<file path="src/rtl/ball_game_ctrl_pkg.sv">
// Shared definitions for the bouncing-ball game: state codes, screen geometry,
// the crash-vector payload and the ball block's orientation codes.
package ball_game_ctrl_pkg;

    localparam int unsigned SCREEN_W     = 640;
    localparam int unsigned SCREEN_H     = 480;
    localparam int unsigned BALL_SIZE    = 8;
    localparam int unsigned PADDLE_W     = 64;
    localparam int unsigned PADDLE_Y     = 440;
    localparam int unsigned HIT_WIN      = 4;
    localparam int unsigned SERVE_FRAMES = 60;
    localparam int unsigned INIT_LIVES   = 3;
    localparam int unsigned SCORE_W      = 8;
    localparam int unsigned POS_W        = 10;
    localparam int unsigned CMP_W        = 11;
    localparam int unsigned LIVES_W      = 3;

    // Direction codes shared with the ball block
    localparam logic [1:0] BALL_TOWARD_UP_LEFT    = 2'd0;
    localparam logic [1:0] BALL_TOWARD_UP_RIGHT   = 2'd1;
    localparam logic [1:0] BALL_TOWARD_DOWN_LEFT  = 2'd2;
    localparam logic [1:0] BALL_TOWARD_DOWN_RIGHT = 2'd3;

    typedef enum logic [2:0] {
        ST_IDLE  = 3'd0,
        ST_SERVE = 3'd1,
        ST_PLAY  = 3'd2,
        ST_MISS  = 3'd3,
        ST_OVER  = 3'd4
    } game_state_e;

    typedef struct packed {
        logic left;
        logic right;
        logic up;
        logic down;
    } crash_t;

endpackage

</file>
<file path="src/rtl/ball_game_ctrl_collide.sv">
// ball_collide: combinational wall/paddle/miss detection from ball and paddle
// positions, widened to 11 bits so the far-edge sums cannot wrap.
module ball_collide #(
    parameter int unsigned SCREEN_W  = ball_game_ctrl_pkg::SCREEN_W,
    parameter int unsigned SCREEN_H  = ball_game_ctrl_pkg::SCREEN_H,
    parameter int unsigned BALL_SIZE = ball_game_ctrl_pkg::BALL_SIZE,
    parameter int unsigned PADDLE_W  = ball_game_ctrl_pkg::PADDLE_W,
    parameter int unsigned PADDLE_Y  = ball_game_ctrl_pkg::PADDLE_Y,
    parameter int unsigned HIT_WIN   = ball_game_ctrl_pkg::HIT_WIN
) (
    input  logic [ball_game_ctrl_pkg::POS_W-1:0] i_ball_x,
    input  logic [ball_game_ctrl_pkg::POS_W-1:0] i_ball_y,
    input  logic [ball_game_ctrl_pkg::POS_W-1:0] i_paddle_x,
    output ball_game_ctrl_pkg::crash_t           o_crash_c,
    output logic                                 o_miss_c
);
    import ball_game_ctrl_pkg::*;

    logic [CMP_W-1:0] w_x;
    logic [CMP_W-1:0] w_y;
    logic [CMP_W-1:0] w_px;
    logic [CMP_W-1:0] w_x_end;
    logic [CMP_W-1:0] w_y_end;
    logic [CMP_W-1:0] w_px_end;

    assign w_x      = CMP_W'(i_ball_x);
    assign w_y      = CMP_W'(i_ball_y);
    assign w_px     = CMP_W'(i_paddle_x);
    assign w_x_end  = w_x + CMP_W'(BALL_SIZE);
    assign w_y_end  = w_y + CMP_W'(BALL_SIZE);
    assign w_px_end = w_px + CMP_W'(PADDLE_W);

    assign o_crash_c.left  = (w_x <= CMP_W'(2));
    assign o_crash_c.right = (w_x_end >= CMP_W'(SCREEN_W - 2));
    assign o_crash_c.up    = (w_y <= CMP_W'(2));
    // Paddle hit: bottom edge inside the hit window and horizontal overlap
    assign o_crash_c.down  = (w_y_end >= CMP_W'(PADDLE_Y))
                          && (w_y_end <= CMP_W'(PADDLE_Y + HIT_WIN))
                          && (w_x_end > w_px)
                          && (w_x < w_px_end);
    assign o_miss_c        = (w_y_end >= CMP_W'(SCREEN_H));

endmodule

</file>
<file path="src/rtl/ball_game_ctrl.sv">
// ball_game_ctrl: frame-rate game sequencer (idle/serve/play/miss/over) that
// gates the ball block's reset and crash inputs and tracks score and lives.
module ball_game_ctrl #(
    parameter int unsigned SCREEN_W     = ball_game_ctrl_pkg::SCREEN_W,
    parameter int unsigned SCREEN_H     = ball_game_ctrl_pkg::SCREEN_H,
    parameter int unsigned BALL_SIZE    = ball_game_ctrl_pkg::BALL_SIZE,
    parameter int unsigned PADDLE_W     = ball_game_ctrl_pkg::PADDLE_W,
    parameter int unsigned PADDLE_Y     = ball_game_ctrl_pkg::PADDLE_Y,
    parameter int unsigned HIT_WIN      = ball_game_ctrl_pkg::HIT_WIN,
    parameter int unsigned SERVE_FRAMES = ball_game_ctrl_pkg::SERVE_FRAMES,
    parameter int unsigned INIT_LIVES   = ball_game_ctrl_pkg::INIT_LIVES,
    parameter int unsigned SCORE_W      = ball_game_ctrl_pkg::SCORE_W
) (
    input  logic                                 iFrame_CLK,
    input  logic                                 iRST_n,
    input  logic                                 iStart,
    input  logic [ball_game_ctrl_pkg::POS_W-1:0] iBall_x,
    input  logic [ball_game_ctrl_pkg::POS_W-1:0] iBall_y,
    input  logic [ball_game_ctrl_pkg::POS_W-1:0] iPaddle_x,
    output logic [3:0]                           oCrash,
    output logic                                 oBall_RST_n,
    output logic [SCORE_W-1:0]                   oScore,
    output logic [2:0]                           oLives,
    output logic [2:0]                           oState
);
    import ball_game_ctrl_pkg::*;

    localparam int unsigned CNT_W = $clog2(SERVE_FRAMES + 1);

    game_state_e        r_state,       w_state_nxt;
    logic [CNT_W-1:0]   r_serve_cnt,   w_serve_cnt_nxt;
    logic [SCORE_W-1:0] r_score,       w_score_nxt;
    logic [LIVES_W-1:0] r_lives,       w_lives_nxt;
    logic               r_hit_q,       w_hit_q_nxt;
    logic               r_ball_rst_n,  w_ball_rst_n_nxt;
    crash_t             w_crash;
    logic               w_miss;

    ball_collide #(
        .SCREEN_W  (SCREEN_W),
        .SCREEN_H  (SCREEN_H),
        .BALL_SIZE (BALL_SIZE),
        .PADDLE_W  (PADDLE_W),
        .PADDLE_Y  (PADDLE_Y),
        .HIT_WIN   (HIT_WIN)
    ) u_collide (
        .i_ball_x   (iBall_x),
        .i_ball_y   (iBall_y),
        .i_paddle_x (iPaddle_x),
        .o_crash_c  (w_crash),
        .o_miss_c   (w_miss)
    );

    always_ff @(posedge iFrame_CLK or negedge iRST_n) begin
        if (!iRST_n) begin
            r_state      <= ST_IDLE;
            r_serve_cnt  <= '0;
            r_score      <= '0;
            r_lives      <= LIVES_W'(INIT_LIVES);
            r_hit_q      <= 1'b0;
            r_ball_rst_n <= 1'b0;
        end else begin
            r_state      <= w_state_nxt;
            r_serve_cnt  <= w_serve_cnt_nxt;
            r_score      <= w_score_nxt;
            r_lives      <= w_lives_nxt;
            r_hit_q      <= w_hit_q_nxt;
            r_ball_rst_n <= w_ball_rst_n_nxt;
        end
    end

    // Ball reset is released exactly while the next state is PLAY
    always_comb begin
        w_state_nxt      = r_state;
        w_serve_cnt_nxt  = r_serve_cnt;
        w_score_nxt      = r_score;
        w_lives_nxt      = r_lives;
        w_hit_q_nxt      = 1'b0;
        w_ball_rst_n_nxt = 1'b0;
        case (r_state)
            ST_IDLE: begin
                w_score_nxt = '0;
                w_lives_nxt = LIVES_W'(INIT_LIVES);
                if (iStart) begin
                    w_state_nxt     = ST_SERVE;
                    w_serve_cnt_nxt = '0;
                end
            end
            ST_SERVE: begin
                if (r_serve_cnt == CNT_W'(SERVE_FRAMES - 1)) begin
                    w_state_nxt      = ST_PLAY;
                    w_serve_cnt_nxt  = '0;
                    w_ball_rst_n_nxt = 1'b1;
                end else begin
                    w_serve_cnt_nxt = r_serve_cnt + CNT_W'(1);
                end
            end
            ST_PLAY: begin
                if (w_miss) begin
                    w_state_nxt = ST_MISS;
                    w_lives_nxt = r_lives - LIVES_W'(1);
                end else begin
                    w_ball_rst_n_nxt = 1'b1;
                    w_hit_q_nxt      = w_crash.down;
                    if (w_crash.down && !r_hit_q && (r_score != '1)) begin
                        w_score_nxt = r_score + SCORE_W'(1);
                    end
                end
            end
            ST_MISS: begin
                if (r_lives == '0) begin
                    w_state_nxt = ST_OVER;
                end else begin
                    w_state_nxt     = ST_SERVE;
                    w_serve_cnt_nxt = '0;
                end
            end
            ST_OVER: begin
                if (iStart) begin
                    w_state_nxt     = ST_SERVE;
                    w_serve_cnt_nxt = '0;
                    w_score_nxt     = '0;
                    w_lives_nxt     = LIVES_W'(INIT_LIVES);
                end
            end
            default: begin
                w_state_nxt = ST_IDLE;
            end
        endcase
    end

    assign oCrash      = (r_state == ST_PLAY) ? 4'(w_crash) : 4'b0000;
    assign oBall_RST_n = r_ball_rst_n;
    assign oScore      = r_score;
    assign oLives      = r_lives;
    assign oState      = 3'(r_state);

endmodule

</file>
<file path="config.mk">
export PLATFORM = asap7
export DESIGN_NAME = ball_game_ctrl
export DESIGN_NICKNAME = d
export VERILOG_FILES = /design/src/rtl/ball_game_ctrl_pkg.sv /design/src/rtl/ball_game_ctrl_collide.sv /design/src/rtl/ball_game_ctrl.sv
export SDC_FILE = /design/constraint.sdc
export NUM_CORES = 1
export LEC_CHECK = 0
export ABC_AREA = 1
export BUFFER_PORTS_ARGS = -buffer_cell BUFx2_ASAP7_75t_R
export CAP_MARGIN = 20
export CELL_PAD_IN_SITES_DETAIL_PLACEMENT = 1
export CELL_PAD_IN_SITES_GLOBAL_PLACEMENT = 1
export CORE_MARGIN = 1
export CORE_UTILIZATION = 47
export CORNER = TC
export CTS_CLUSTER_SIZE = 14
export DETAILED_ROUTE_END_ITERATION = 8
export GPL_ROUTABILITY_DRIVEN = 0
export PLACE_DENSITY = 0.95
export SLEW_MARGIN = 20
export SYNTH_ARGS = -nofsm -noshare
export SYNTH_HDL_FRONTEND = slang
export SYNTH_SLANG_ARGS = --single-unit
</file>
<file path="constraint.sdc">
# times in ps, capacitances in fF
create_clock -name iFrame_CLK -period 1245 [get_ports iFrame_CLK]
set_input_delay 249 -clock iFrame_CLK [delete_from_list [all_inputs] [get_ports iFrame_CLK]]
set_output_delay 249 -clock iFrame_CLK [all_outputs]
set_load 2 [all_outputs]
</file>
### After elaboration in Yosys (flattened, before gate mapping)

Index checks and enable logic that the tools add are counted.

| storage, ports and cells | value |
|---|---|
| output and inout bits | 19 |
| bits in registers | 22 |
| input port bits | 33 |
| word-level logic and storage cells | 70 |

| cells by class | value |
|---|---|
| magnitude comparators | 8 |
| equal/unequal tests | 13 |
| muxes and demuxes | 22 |
| reduce and logical (&&, ||, !) cells | 15 |
| add/subtract/negate cells | 6 |

Operators with widths:

| cell | count |
|---|---|
| 2-to-1 mux 8 bit | 3 |
| case mux 8 bit (3 select lines) | 1 |
| adder 10 x 4 -> 11 bit (second input constant) | 2 |
| >= comparator 11 x 9 -> 1 bit (second input constant) | 2 |
| less-or-equal comparator 10 x 2 -> 1 bit (second input constant) | 2 |
| 2-to-1 mux 3 bit | 6 |
| 2-to-1 mux 6 bit | 3 |
| case mux 6 bit (3 select lines) | 1 |
| case mux 3 bit (4 select lines) | 1 |
| adder 10 x 7 -> 11 bit (second input constant) | 1 |
| >= comparator 11 x 10 -> 1 bit (second input constant) | 1 |
| > comparator 11 x 10 -> 1 bit | 1 |
| less-or-equal comparator 11 x 9 -> 1 bit (second input constant) | 1 |
| less-than comparator 10 x 11 -> 1 bit | 1 |
| inequality test 2 bit (second input constant) | 5 |
| case mux 3 bit (3 select lines) | 1 |
| AND reduction 3 bit | 3 |
| adder 8 x 1 -> 8 bit (second input constant) | 1 |
| inequality test 8 bit (second input constant) | 1 |
| adder 6 x 1 -> 6 bit (second input constant) | 1 |
| equality test 3 x 2 -> 1 bit (second input constant) | 2 |
| equality test 6 bit (second input constant) | 1 |
| zero test 3 bit | 2 |
| nonzero test 3 bit | 2 |
| other kinds (11) | 19 |

### Longest topological paths before layout

Gate-level depths: netlist of run 1.

| depth | value |
|---|---|
| depth after elaboration | 10 |
| gate-level depth with buffers | 17 |
| gate-level depth less buffers | 16 |

### Modules after synthesis

From an unflattened synthesis of run 1, not the netlist that was laid out.

| second synthesis, totals | value |
|---|---|
| cell total of the unflattened synthesis | 286 |
| area, all modules | 35.313 um^2 |

Modules (own cells, without submodules):

| module | seq. area each (um^2) | cells an instance | times used | area an instance (um^2) |
|---|---|---|---|---|
| ball_game_ctrl | 8.340 | 159 | 1 | 22.337 |
| ball_collide | 0.000 | 127 | 1 | 12.976 |

### Worst setup path after synthesis of run 1

No wires, ideal clock.

| timing | value |
|---|---|
| kind | in2out |
| start | in iBall_x[4] (netlist bit) |
| end | out oCrash[0] |
| arrival time | 556.8 ps |
| buffers on the path | 2 |
| path slack | 439.2 ps |
| cell stages on the path | 14 |
| required time | 996.0 ps |
| path through | BUFx6f > NAND2x2 > NOR2x2 > NAND3x1 > INVx1 > FAx1 > INVx1 > OAI21x1 > NOR2x2 > NAND2x2 > NOR2x2 > NOR2x1 > AND3x1 > BUFx2 |

| on the way | value |
|---|---|
| cells in the longest elaborated chain, start to end | 5 |
| elaborated cells between the ends (all ways) | 6 |
| those cells by class | add/sub (1); order compare (2); mux (1); reduce/logical (2) |

RTL lines:

| element | RTL line | text |
|---|---|---|
| start, declared | ball_game_ctrl.sv:17 | `input logic [ball_game_ctrl_pkg::POS_W-1:0] iBall_x,` |
| adder 10 x 4 -> 11 bit | ball_game_ctrl_collide.sv:29 | `assign w_x_end = w_x + CMP_W'(BALL_SIZE);` |
| > comparator 11 x 10 -> 1 bit | ball_game_ctrl_collide.sv:39 | `&& (w_x_end > w_px)` |
| logical AND 1 bit | ball_game_ctrl_collide.sv:39 |  |
| logical AND 1 bit (*) | ball_game_ctrl_collide.sv:40 | `&& (w_x < w_px_end);` |
| 2-to-1 mux 4 bit (*) | ball_game_ctrl.sv:132 | `assign oCrash = (r_state == ST_PLAY) ? 4'(w_crash) : 4'b0000;` |
| end, declared | ball_game_ctrl.sv:20 | `output logic [3:0] oCrash,` |

Mark *: on every way between the ends. The rest lies on a longest branch, timed or not.

### Final worst setup path of run 1

| timing | value |
|---|---|
| start | in iBall_x[3] (netlist bit) |
| end | out oCrash[0] |

Same word-level chain as after synthesis.

==> impl_results.md, run 1 <==
- Worst-case reg-to-reg path depth: 9
- Net Sw Power: 51.8 uW
- Die H: 11.1 um
- Initial Util: 0.480
- Clock transition at path regs: 41 ps
- Worst-Skew Late Latency: 50 ps
- Ys Warns: 1
- Switching share of power: 0.521
- Simple-Gate Fraction of Synth Area: 0.381
- DRT Wirelength: 749 um
- Largest net degree at the start of global routing: 23
- Period minus WS final: 848 ps
- Fin. max-slew vios: 0
- Final setup viols: 0
- Clock power share: 0.095
- First-pass GRT wire length: 1280 um
- Residual DRC: 0
- H-Tree Depth: 1
- Worst Tran Pin Value: 122 ps
- Final nets: 456
- Cell count after synthesis: 352
- Sequential area share after synthesis: 0.216
- Worst EP arrival: 599 ps
- # fillers: 667
- Yosys cell types: 33
- Register share of total power: 0.250
- Gr usage total: 0.0782
- Clock Skew: 5.77 ps
- Area Growth Syn to Fin: 16.0%
- Setup crit start kind: input pin
- Vias in the first global route: 3,010
- Max_cap viols: 0
- Layout cell share with drive strength beyond 1: 0.264
- Leakage: 30.9 nW
- Worst slew margin: 0.619
- Ant diodes: 0
- Post-synthesis register bit count: 22
- Final hold vios: 0
- Peak supply drop: 0.690 mV
- Port Buffer Count: 51
- # hold bufs at CTS: 0
- CP Data Required Time: 996 ps
- Total grt overflow: 0
- Hold Path Class: register to register
- CTS Sinks: 22
- Num rows: 33
- CP Class: input pin to primary output
- Post-detail-place hpwl: 661 um
- Final worst-path setup slack: 397 ps
- Final TNS setup: 0 ps
- Post-route ant nets: 0
- Io pins: 52
- Main combinational cell family by area after synthesis: simple AND/OR/NAND/NOR gates
- DR WL M3: 412 um
- CTS tree: done
- Cts bufs inserted: 3
- WL/cell: 1.54 um
- Post-synthesis compound-gate area fraction: 0.217
- First-pass DRT Iterations: 3
- Avg Inst Size Synth: 0.110 um^2
- Critical Path Sink Type: primary output
- Core area: 80.4 um^2
- CTS root buffer: BUFx2
- Xor-xnor portion of the synthesized cell area: 0.0748
- CTS resizes: 0
- Status: finished clean
- DR vias: 2,850
- Tcrit/Tclk final: 0.681
- Adder-Cell Fraction of Synth Area: 0.00529
- Async SR Flop Fraction: 1.00
- Initial drt markers: 23
- M4 wire len: 37 um
- Wl on M2: 276 um
- Worst slack, placed: 396 ps
- Worst r2r src: oState[2]
- Max Root-Sink Buffers: 2
- Via density: 5.85
- Internal: 47.5 uW
- Most common flop cell mapped by yosys: DFFASRHQNx1
- RSZ-0062 raised after global routing: false
- Worst hold path depth: 1
- Netlist area before placement: 38.6 um^2
- Crit Path Max Fanout: 7
- F_max: 1180 MHz
- Gate power share: 0.654
- Setup fix buffers added after clock tree synthesis: 0
- PwrDens: 2220 nW/um^2
- Die area: 122 um^2
- Die extent in x: 11.1 um
- Hold Crit Start: r_serve_cnt[1]
- Crit path from: iBall_x[3]
## cells by family (layout without fill, tap and decap cells)
group,Yosys count,after routing
AND/OR/NAND/NOR,153,153
buffers and inverters,82,130
adder cells (fa/ha/maj),1,1
other,1,22
XOR/XNOR,18,18
AO/OA/AOI/OAI,75,75
flip-flops,22,22
## synth_stat cells (all sizes together), types with 2 or more instances
library cell | count | share of area
AOI21 | 19 | 0.057
DFFASRHQN | 22 | 0.22
OR3 | 2 | 0.0045
BUF | 7 | 0.017
XOR2 | 11 | 0.046
OA21 | 6 | 0.016
AND2 | 14 | 0.032
AO21 | 16 | 0.037
NOR3 | 2 | 0.0083
AND3 | 10 | 0.023
XNOR2 | 7 | 0.029
INV | 75 | 0.088
OR4 | 2 | 0.0053
AND5 | 5 | 0.015
OAI22 | 2 | 0.0076
NAND2 | 63 | 0.15
NOR2 | 43 | 0.10
OAI21 | 28 | 0.085
NAND3 | 7 | 0.029
AND4 | 4 | 0.011
## critical path, cell delays in order
cell	delay, ps
BUFx2	29
NAND2x2	29
NOR2x2	25
NAND3x1	35
INVx1	21
FAx1	57
INVx1	17
OAI21x1	16
NOR2x2	23
NAND2x2	16
NOR2x2	15
NOR2x1	18
AND3x1	22
BUFx2	24
## final timing paths
kind	slack, ps	end
worst max-delay path	397	oCrash[0]
worst min-delay path	63	r_serve_cnt[1]
worst max register to register	873	oLives[1]
worst min register to register	63	r_serve_cnt[1]
max in group asynchronous	986	oLives[1]
min in group asynchronous	204	oState[0]
## sequential cells by signal, summed over array words and instances (netlist names)
name / count
r_serve_cnt: 6
oState: 3
oScore: 8
oLives: 3
oBall_RST_n: 1
r_hit_q: 1
## metrics by stage
stage / power, mW / utilization / hold slack (ps) / cells / area (um^2)
after CTS: 0.0999 / 0.557 / 62.5 / 487 / 44.8
after floorplan: 0.0795 / - / 62.3 / 373 / 39.5
after global routing: 0.104 / 0.557 / 65.4 / 487 / 44.8
after global placement: 0.0894 / 0.553 / 64.1 / 483 / 44.5
after detailed placement: 0.0907 / 0.553 / 64.5 / 483 / 44.5
final: 0.0993 / 0.557 / 63.3 / 487 / 44.8
## per-layer routing
layer | GRT usage | part of all wire | up-vias
M6 | 0 | 0 | 0
M1 | - | - | 1216
M4 | 0.0148 | 0.049 | 24
M5 | 0.0218 | 0.031 | 0
M3 | 0.185 | 0.55 | 94
M2 | 0.153 | 0.37 | 1516
M7 | 0 | 0 | -
## power by group through the flow
stage          Clock [mW]  Combinational [mW]  Sequential (mW)
2_1_floorplan           0              0.0545           0.0250
6_report          0.00948              0.0650           0.0249
3_3_place_gp            0              0.0640           0.0254
5_1_grt            0.0101              0.0684           0.0252
3_5_place_dp            0              0.0652           0.0255
4_1_cts           0.00966              0.0654           0.0249
## cell type report
cell class / count / area (um^2) / area share
multi-input cells: 247 / 26.1 / 0.584
flip-flops and latches: 22 / 8.34 / 0.186
repair buffers: 51 / 3.72 / 0.0831
inverters: 75 / 3.40 / 0.0759
well taps: 66 / 1.92 / 0.0430
tie cells: 22 / 0.962 / 0.0215
clock buffers: 3 / 0.219 / 0.00489
clock inverters: 1 / 0.0729 / 0.00163
## placed cells by master, fill, tap and decap left out
cell and instances:
INVx1 67, NAND2x1 59, BUFx2 54, NOR2x1 40
OAI21x1 28, DFFASRHQNx1 22, TIEHIx1 22, AOI21x1 19
AO21x1 15, AND2x2 14, XOR2x2 11, AND3x1 10
INVx2 8, NAND3x1 7, XNOR2x2 7, OA21x2 6
AND5x1 5, NAND2x2 4, AND4x1 4, NOR2x2 3
OAI22x1 2, NOR3x1 2, OR4x1 2, OR3x1 2
AO21x2 1, OA211x2 1, AOI22x1 1, OR2x2 1
AOI211x1 1, AO32x1 1, FAx1 1, INVx3 1
Note: power is estimated with default switching activity, not from simulation.
==> run 2, diff against run 1 <==
- ABC_AREA: 1 -> 0
- CORE_UTILIZATION: 47 -> 40
- PLACE_DENSITY: 0.95 -> 0.86
- clock period: 1245 -> 734 ps (I/O delays scaled with it)
==> run 2 against run 1 <==
  * Setup slack worse by 330 ps
  * Total power is 24% higher
  * Wire length grew 3.7%
  * Synthesized area down 4.9%
  * Synthesized cell count down 14%
  * Largest power group unchanged
  * Highest routed layer unchanged
==> impl_results.md, run 2 <==
- Max reg flops: 8 (unchanged)
- Via density: 6.79 (+16%)
- Initial Util: 0.408 (-0.0717)
- Ant diodes: 0 (unchanged)
- H-Tree Depth: 1 (unchanged)
- Yosys cell types: 37 (+12%)
- Crit Path Max Fanout: 11 (+4)
- Cell count after synthesis: 303 (-14%)
- Async SR Flop Fraction: 1.00 (unchanged)
- Commonest non-fill, non-tap cell in the layout: BUFx2
- Core area: 89.8 um^2 (+12%)
- PwrDens: 2920 nW/um^2 (+32%)
- Period minus WS final: 663 ps
- Worst EP arrival: 517 ps (-82 ps)
- Critical Path Sink Type: primary output
- Yosys top cell by area: DFFASRHQNx1
- CTS resizes: 0 (unchanged)
- Setup crit start kind: input pin
- Total grt overflow: 0 (unchanged)
- Hold Path Class: register to register
- Peak supply drop: 0.951 mV (+38%)
- Final instance area: 42.3 um^2 (-5.5%)
- CTS root buffer: BUFx2
- Post-synthesis register bit count: 22 (unchanged)
- CTS tree: done
- Final worst-path setup slack: 70.6 ps (-327 ps)
- Worst hold path depth: 1 (unchanged)
- Worst Tran Pin Value: 104 ps (-18.0 ps)
- Top cells by area, synth: DFFASRHQNx1 23%, AND2x2 7.4%, OR3x1 5.2%, INVx1 5.0%, AND3x1 4.8%
- Io pins: 52 (unchanged)
- Most common flop cell mapped by yosys: DFFASRHQNx1
- Initial drt markers: 68 (+200%)
- Avg Inst Size Synth: 0.121 um^2 (+10%)
- Largest net degree at the start of global routing: 23 (unchanged)
- Leakage: 32.1 nW (+3.7%)
- Final hold vios: 0 (unchanged)
- Inst Count DP: 431 (-11%)
- RSZ-0062 raised after global routing: false
- Dpl cell area: 42.0 um^2 (-5.5%)
- Final setup viols: 0 (unchanged)
- Top cell type's share of synthesized area: 0.227 (+0.0112)
- Post-route ant nets: 0 (unchanged)
- CTS Sinks: 22 (unchanged)
- Clock Skew: 4.83 ps (-0.940 ps)
- CP Class: input pin to primary output
- DRT Wirelength: 777 um (+3.7%)
- Num rows: 35 (+6.1%)
- Worst slew margin: 0.675 (+0.0563)
- Residual DRC: 0 (unchanged)
- Most numerous cell in the Yosys netlist: INVx1
- Max_cap viols: 0 (unchanged)
- Die area: 134 um^2 (+9.6%)
- First-pass GRT wire length: 1310 um (+2.0%)
- Fin. max-slew vios: 0 (unchanged)
- DR vias: 2,955 (+3.7%)
- Port Buffer Count: 51 (unchanged)
- Post-detail-place hpwl: 641 um (-2.9%)
- Final std cells w/o fill: 435 (-11%)
- Cts bufs inserted: 3 (unchanged)
- Worst-Skew Late Latency: 50 ps (about the same)
- Final nets: 400 (-12%)
- Commonest cells after routing, fill and taps aside: 54 x BUFx2, 42 x INVx1, 31 x AND2x2
- # hold bufs at CTS: 0 (unchanged)
- Vias in the first global route: 2,950 (-2.0%)
- CP Data Required Time: 587 ps (-409 ps)
- Status: finished clean
- Die H: 11.6 um (+4.7%)
- Setup fix buffers added after clock tree synthesis: 0 (unchanged)
- Tcrit/Tclk final: 0.904
- Final TNS setup: 0 ps (unchanged)
- First-pass DRT Iterations: 2 (-1)
- Netlist area before placement: 36.7 um^2 (-4.9%)
- F_max: 1510 MHz
- Clock transition at path regs: 40 ps (about the same)
- Max Root-Sink Buffers: 2 (unchanged)
- Sequential area share after synthesis: 0.227 (+0.0112)
- Die extent in x: 11.6 um (+4.7%)
- WL/cell: 1.79 um (+16%)
- Ys Warns: 1 (unchanged)
- Most frequent cells after synthesis: 42 x INVx1, 31 x AND2x2, 22 x DFFASRHQNx1, 22 x OR3x1, 20 x AND3x1
- Final Util: 0.471 (-0.0861)
- Area Growth Syn to Fin: 15.3%
- Layout cell share with drive strength beyond 1: 0.395 (+0.131)
- Worst slack, placed: 72.0 ps (-324 ps)
- Worst-case reg-to-reg path depth: 8 (-1)
- Gr usage total: 0.0712 (-0.00699)
-- run 2: layout make-up --
class | instances | area, um^2
Tap cell | 70 | 2.04
Fill cell | 660 | 47.5
Inverter | 42 | 1.84
Multi-Input combinational cell | 223 | 25.0
Clock inverter | 1 | 0.0729
Clock buffer | 3 | 0.219
Timing Repair Buffer | 52 | 3.81
Sequential cell | 22 | 8.34
Tie cell | 22 | 0.962
-- run 2: kinds of logic after synthesis --
family,Yosys count,share of synthesized area
adders and majority gates,2,0.00914
DFF,22,0.227
other,1,0.00119
AOI/OAI and AO/OA,85,0.308
and+or+nand+nor,125,0.316
buffers and inverters,57,0.0894
xor gates and xnor gates,11,0.0489
-- run 2: routing by layer --
layer	part of all wire	global-route usage	vias to the layer above	wire length (um)
M1	-	-	1177	-
M2	0.41	0.164	1609	315
M3	0.48	0.146	139	375
M4	0.075	0.0181	30	58
M5	0.035	0.0175	0	27
M6	0	0	0	0
M7	0	0	-	0
-- run 2: power by group --
group	internal, mW	switching (mW)	leakage, nW	total [mW]
Clock	0.00483	0.0115	0.281	0.0164
Sequential	0.0330	0.00683	3.46	0.0398
Combinational	0.0339	0.0334	28.3	0.0673
Total	0.0717	0.0517	32.1	0.123
-- run 2: worst paths after layout --
kind	from	endpoint	slack (ps)
min reg2reg	oScore[7]	oScore[7]	62
max	iBall_x[3]	oCrash[0]	71
min	oScore[7]	oScore[7]	62
max reg2reg	oScore[0]	oScore[4]	325
max in group asynchronous	iRST_n	oLives[0]	579
min in group asynchronous	iRST_n	oLives[2]	103
-- run 2: critical path: stages --
cell	delay [ps]
BUFx2	32
AND4x1	40
AND3x1	30
FAx1	50
OR5x1	53
AOI22x1	23
NAND3x1	15
OA211x2	38
AND2x2	38
NOR2x1	21
BUFx2	24
-- run 2: through the flow --
stage | hold WS (ps) | power [mW]
finish | 61.6 | 0.123
global route | 64.7 | 0.129
CTS | 61.9 | 0.124
detailed placement | 63.7 | 0.108
global placement | 62.9 | 0.107
floorplan | 60.6 | 0.0971
==> run 3, diff against run 2 <==
- ABC_AREA: 0 -> 1
- PLACE_DENSITY: 0.86 -> 0.87
==> run 3 against run 2 <==
  * Critical path depth is 3 higher
  * Register-to-register slack improved by 41 ps
  * Highest routed layer unchanged
  * First-iteration DRC count fell by 31%
  * Maximum frequency grew 2.9%
==> impl_results.md, run 3 (synthesized netlist as in run 1, its figures left out) <==
- Status: finished clean
- Ant diodes: 0 (unchanged)
- Peak supply drop: 1.59 mV (+68%)
- Post-detail-place hpwl: 641 um (-0.11%)
- Multi-input combinational cell area: 26.1 um^2 (+4.4%)
- Final TNS setup: 0 ps (unchanged)
- Initial drt markers: 47 (-31%)
- Inst Count DP: 489 (+13%)
- Reg area: 8.34 um^2 (unchanged)
- Commonest cells after routing, fill and taps aside: 67 x INVx1, 59 x NAND2x1, 54 x BUFx2, 40 x NOR2x1, 28 x OAI21x1
- CP Data Required Time: 587 ps (about the same)
- WL/cell: 1.48 um (-17%)
- Cts bufs inserted: 3 (unchanged)
- PwrDens: 3800 nW/um^2 (+30%)
- Setup fix buffers added after clock tree synthesis: 0 (unchanged)
- Internal: 84.6 uW (+18%)
- Tcrit/Tclk final: 0.879 (-0.0251)
- Critical Path Sink Type: primary output
- CTS root buffer: BUFx2
- Post-route ant nets: 0 (unchanged)
- DRT Wirelength: 731 um (-5.9%)
- Layout cell share with drive strength beyond 1: 0.264 (-0.131)
- # fillers: 735 (+11%)
- Hold Path Class: register to register
- Max_cap viols: 0 (unchanged)
- # hold bufs at CTS: 0 (unchanged)
- Gate power share: 0.638 (+0.093)
- Core area: 95.0 um^2 (+5.8%)
- Final setup viols: 0 (unchanged)
- Fin. max-slew vios: 0 (unchanged)
- Family with the most delay on the worst path: simple AND/OR/NAND/NOR gates
- Worst Tran Pin Value: 113 ps (+9.54 ps)
- Initial Util: 0.406 (-0.00236)
- Final std cells w/o fill: 493 (+13%)
- Via density: 5.82 (-14%)
- First-pass GRT wire length: 1260 um (-4.0%)
- CTS tree: done
- Switching share of power: 0.506 (+0.0868)
- Clock power share: 0.115 (-0.018)
- Net Sw Power: 86.6 uW (+67%)
- Leakage: 31.1 nW (-3.1%)
- Io pins: 52 (unchanged)
- CP max stage delay: 56 ps (+3 ps)
- CTS Sinks: 22 (unchanged)
- Clock transition at path regs: 40 ps (about the same)
- Worst slew margin: 0.646 (-0.0298)
- Commonest non-fill, non-tap cell in the layout: INVx1
- Total grt overflow: 0 (unchanged)
- DR vias: 2,870 (-2.9%)
- Clock Skew: 5.38 ps (+0.545 ps)
- Crit Path Max Fanout: 7 (-4)
- Register share of total power: 0.248 (-0.075)
- Residual DRC: 0 (unchanged)
- Worst EP arrival: 498 ps (-18 ps)
- Gr usage total: 0.0667 (-0.00446)
- Final hold vios: 0 (unchanged)
- Worst-Skew Late Latency: 49 ps (about the same)
- CP bufs+invs: 4 (+2)
- RSZ-0062 raised after global routing: false
- Final Util: 0.474 (+0.00312)
- Worst slack, placed: 85.3 ps (+13.3 ps)
- Max Root-Sink Buffers: 2 (unchanged)
- Max reg flops: 8 (unchanged)
- Die extent in x: 11.8 um (+2.1%)
- Setup crit start kind: input pin
- Num rows: 36 (+2.9%)
- Most used cell, CP: NOR2x2
- Period minus WS final: 645 ps (-18.4 ps)
- Area Growth Syn to Fin: 16.7%
- First-pass DRT Iterations: 4 (+2)
- Port Buffer Count: 51 (unchanged)
- Cells along the critical path: BUFx2 -> NAND2x2 -> NOR2x2 -> NAND3x1 -> INVx1 -> FAx1 -> INVx1 -> OAI21x1 -> NOR2x2 -> NAND2x2 -> NOR2x2 -> NOR2x1 -> AND3x1 -> BUFx2
- CP max stage cell: FAx1
- Vias in the first global route: 3,028 (+2.6%)
- Final nets: 456 (+14%)
- F_max: 1550 MHz (+2.9%)
- H-Tree Depth: 1 (unchanged)
- CP Class: input pin to primary output
- Min Hold Slack: 62.0 ps (+0.409 ps)
- Largest net degree at the start of global routing: 23 (unchanged)
- Die area: 140 um^2 (+4.3%)
- CTS resizes: 0 (unchanged)
- Die H: 11.8 um (+2.1%)
- Final worst-path setup slack: 89.1 ps (+18.4 ps)
-- run 3: cell types whose count changed in the layout (fill, tap and decap cells not counted), moves of 7 or more --
cell and change:
AND3x1 -10, INVx1 +25, AND2x2 -17, INVx2 +8, OA21x2 -7, AOI21x1 +18, AO211x2 -7, NOR2x1 +31
OA211x2 -11, OAI21x1 +23, XOR2x2 +7, OR3x1 -20, NAND2x1 +45
-- run 3: area by class of cell --
type / instances / share of cell area
inverter: 75 / 0.0754
timing repair buffer: 51 / 0.0826
multi-input combinational: 247 / 0.580
tap: 72 / 0.0466
clock buffer: 4 / 0.00874
sequential: 22 / 0.185
tie: 22 / 0.0214
-- run 3: worst reg2reg max path: stages (launching register included) --
cell and delay, ps:
DFFASRHQNx1 79, NOR2x1 29, AND2x2 29, NAND2x1 21
NOR2x1 23, AND3x1 26, NAND2x1 18, NAND2x1 13
NOR2x1 19, NAND3x1 15, AOI21x1 46, NAND2x1 21
NAND2x1 15
-- run 3: layer usage --
layer	track usage	wire length, um
M2	0.135	260
M3	0.157	401
M4	0.0157	45
M5	0.0133	22
M6	0	0
M7	0	0
-- run 3: power by group through the flow --
stage | logic, mW | registers, mW | clock network [mW]
floorplan | 0.0924 | 0.0424 | 0
global placement | 0.109 | 0.0432 | 0
detailed placement | 0.110 | 0.0435 | 0
CTS | 0.110 | 0.0425 | 0.0200
global route | 0.116 | 0.0432 | 0.0210
finish | 0.109 | 0.0424 | 0.0196
-- run 3: path summary, 6_finish.rpt --
| path | start | end | slack, ps | depth (start not counted) |
|---|---|---|---|---|
| max | iBall_x[3] | oCrash[0] | 89 | 14 |
| min reg2reg | r_serve_cnt[1] | r_serve_cnt[1] | 62 | 1 |
| min | r_serve_cnt[1] | r_serve_cnt[1] | 62 | 1 |
| max reg2reg | oScore[0] | oScore[1] | 366 | 12 |
| min in group asynchronous | iRST_n | r_serve_cnt[1] | 104 | 1 |
| max in group asynchronous | iRST_n | oLives[0] | 577 | 1 |
-- run 3: metrics by stage --
| step | total power, mW | instance area, um^2 |
|---|---|---|
| after global placement | 0.152 | 44.6 |
| after detailed placement | 0.154 | 44.6 |
| final | 0.171 | 45.0 |
| after CTS | 0.173 | 45.0 |
| after floorplan | 0.135 | 39.5 |
| after global routing | 0.180 | 45.0 |
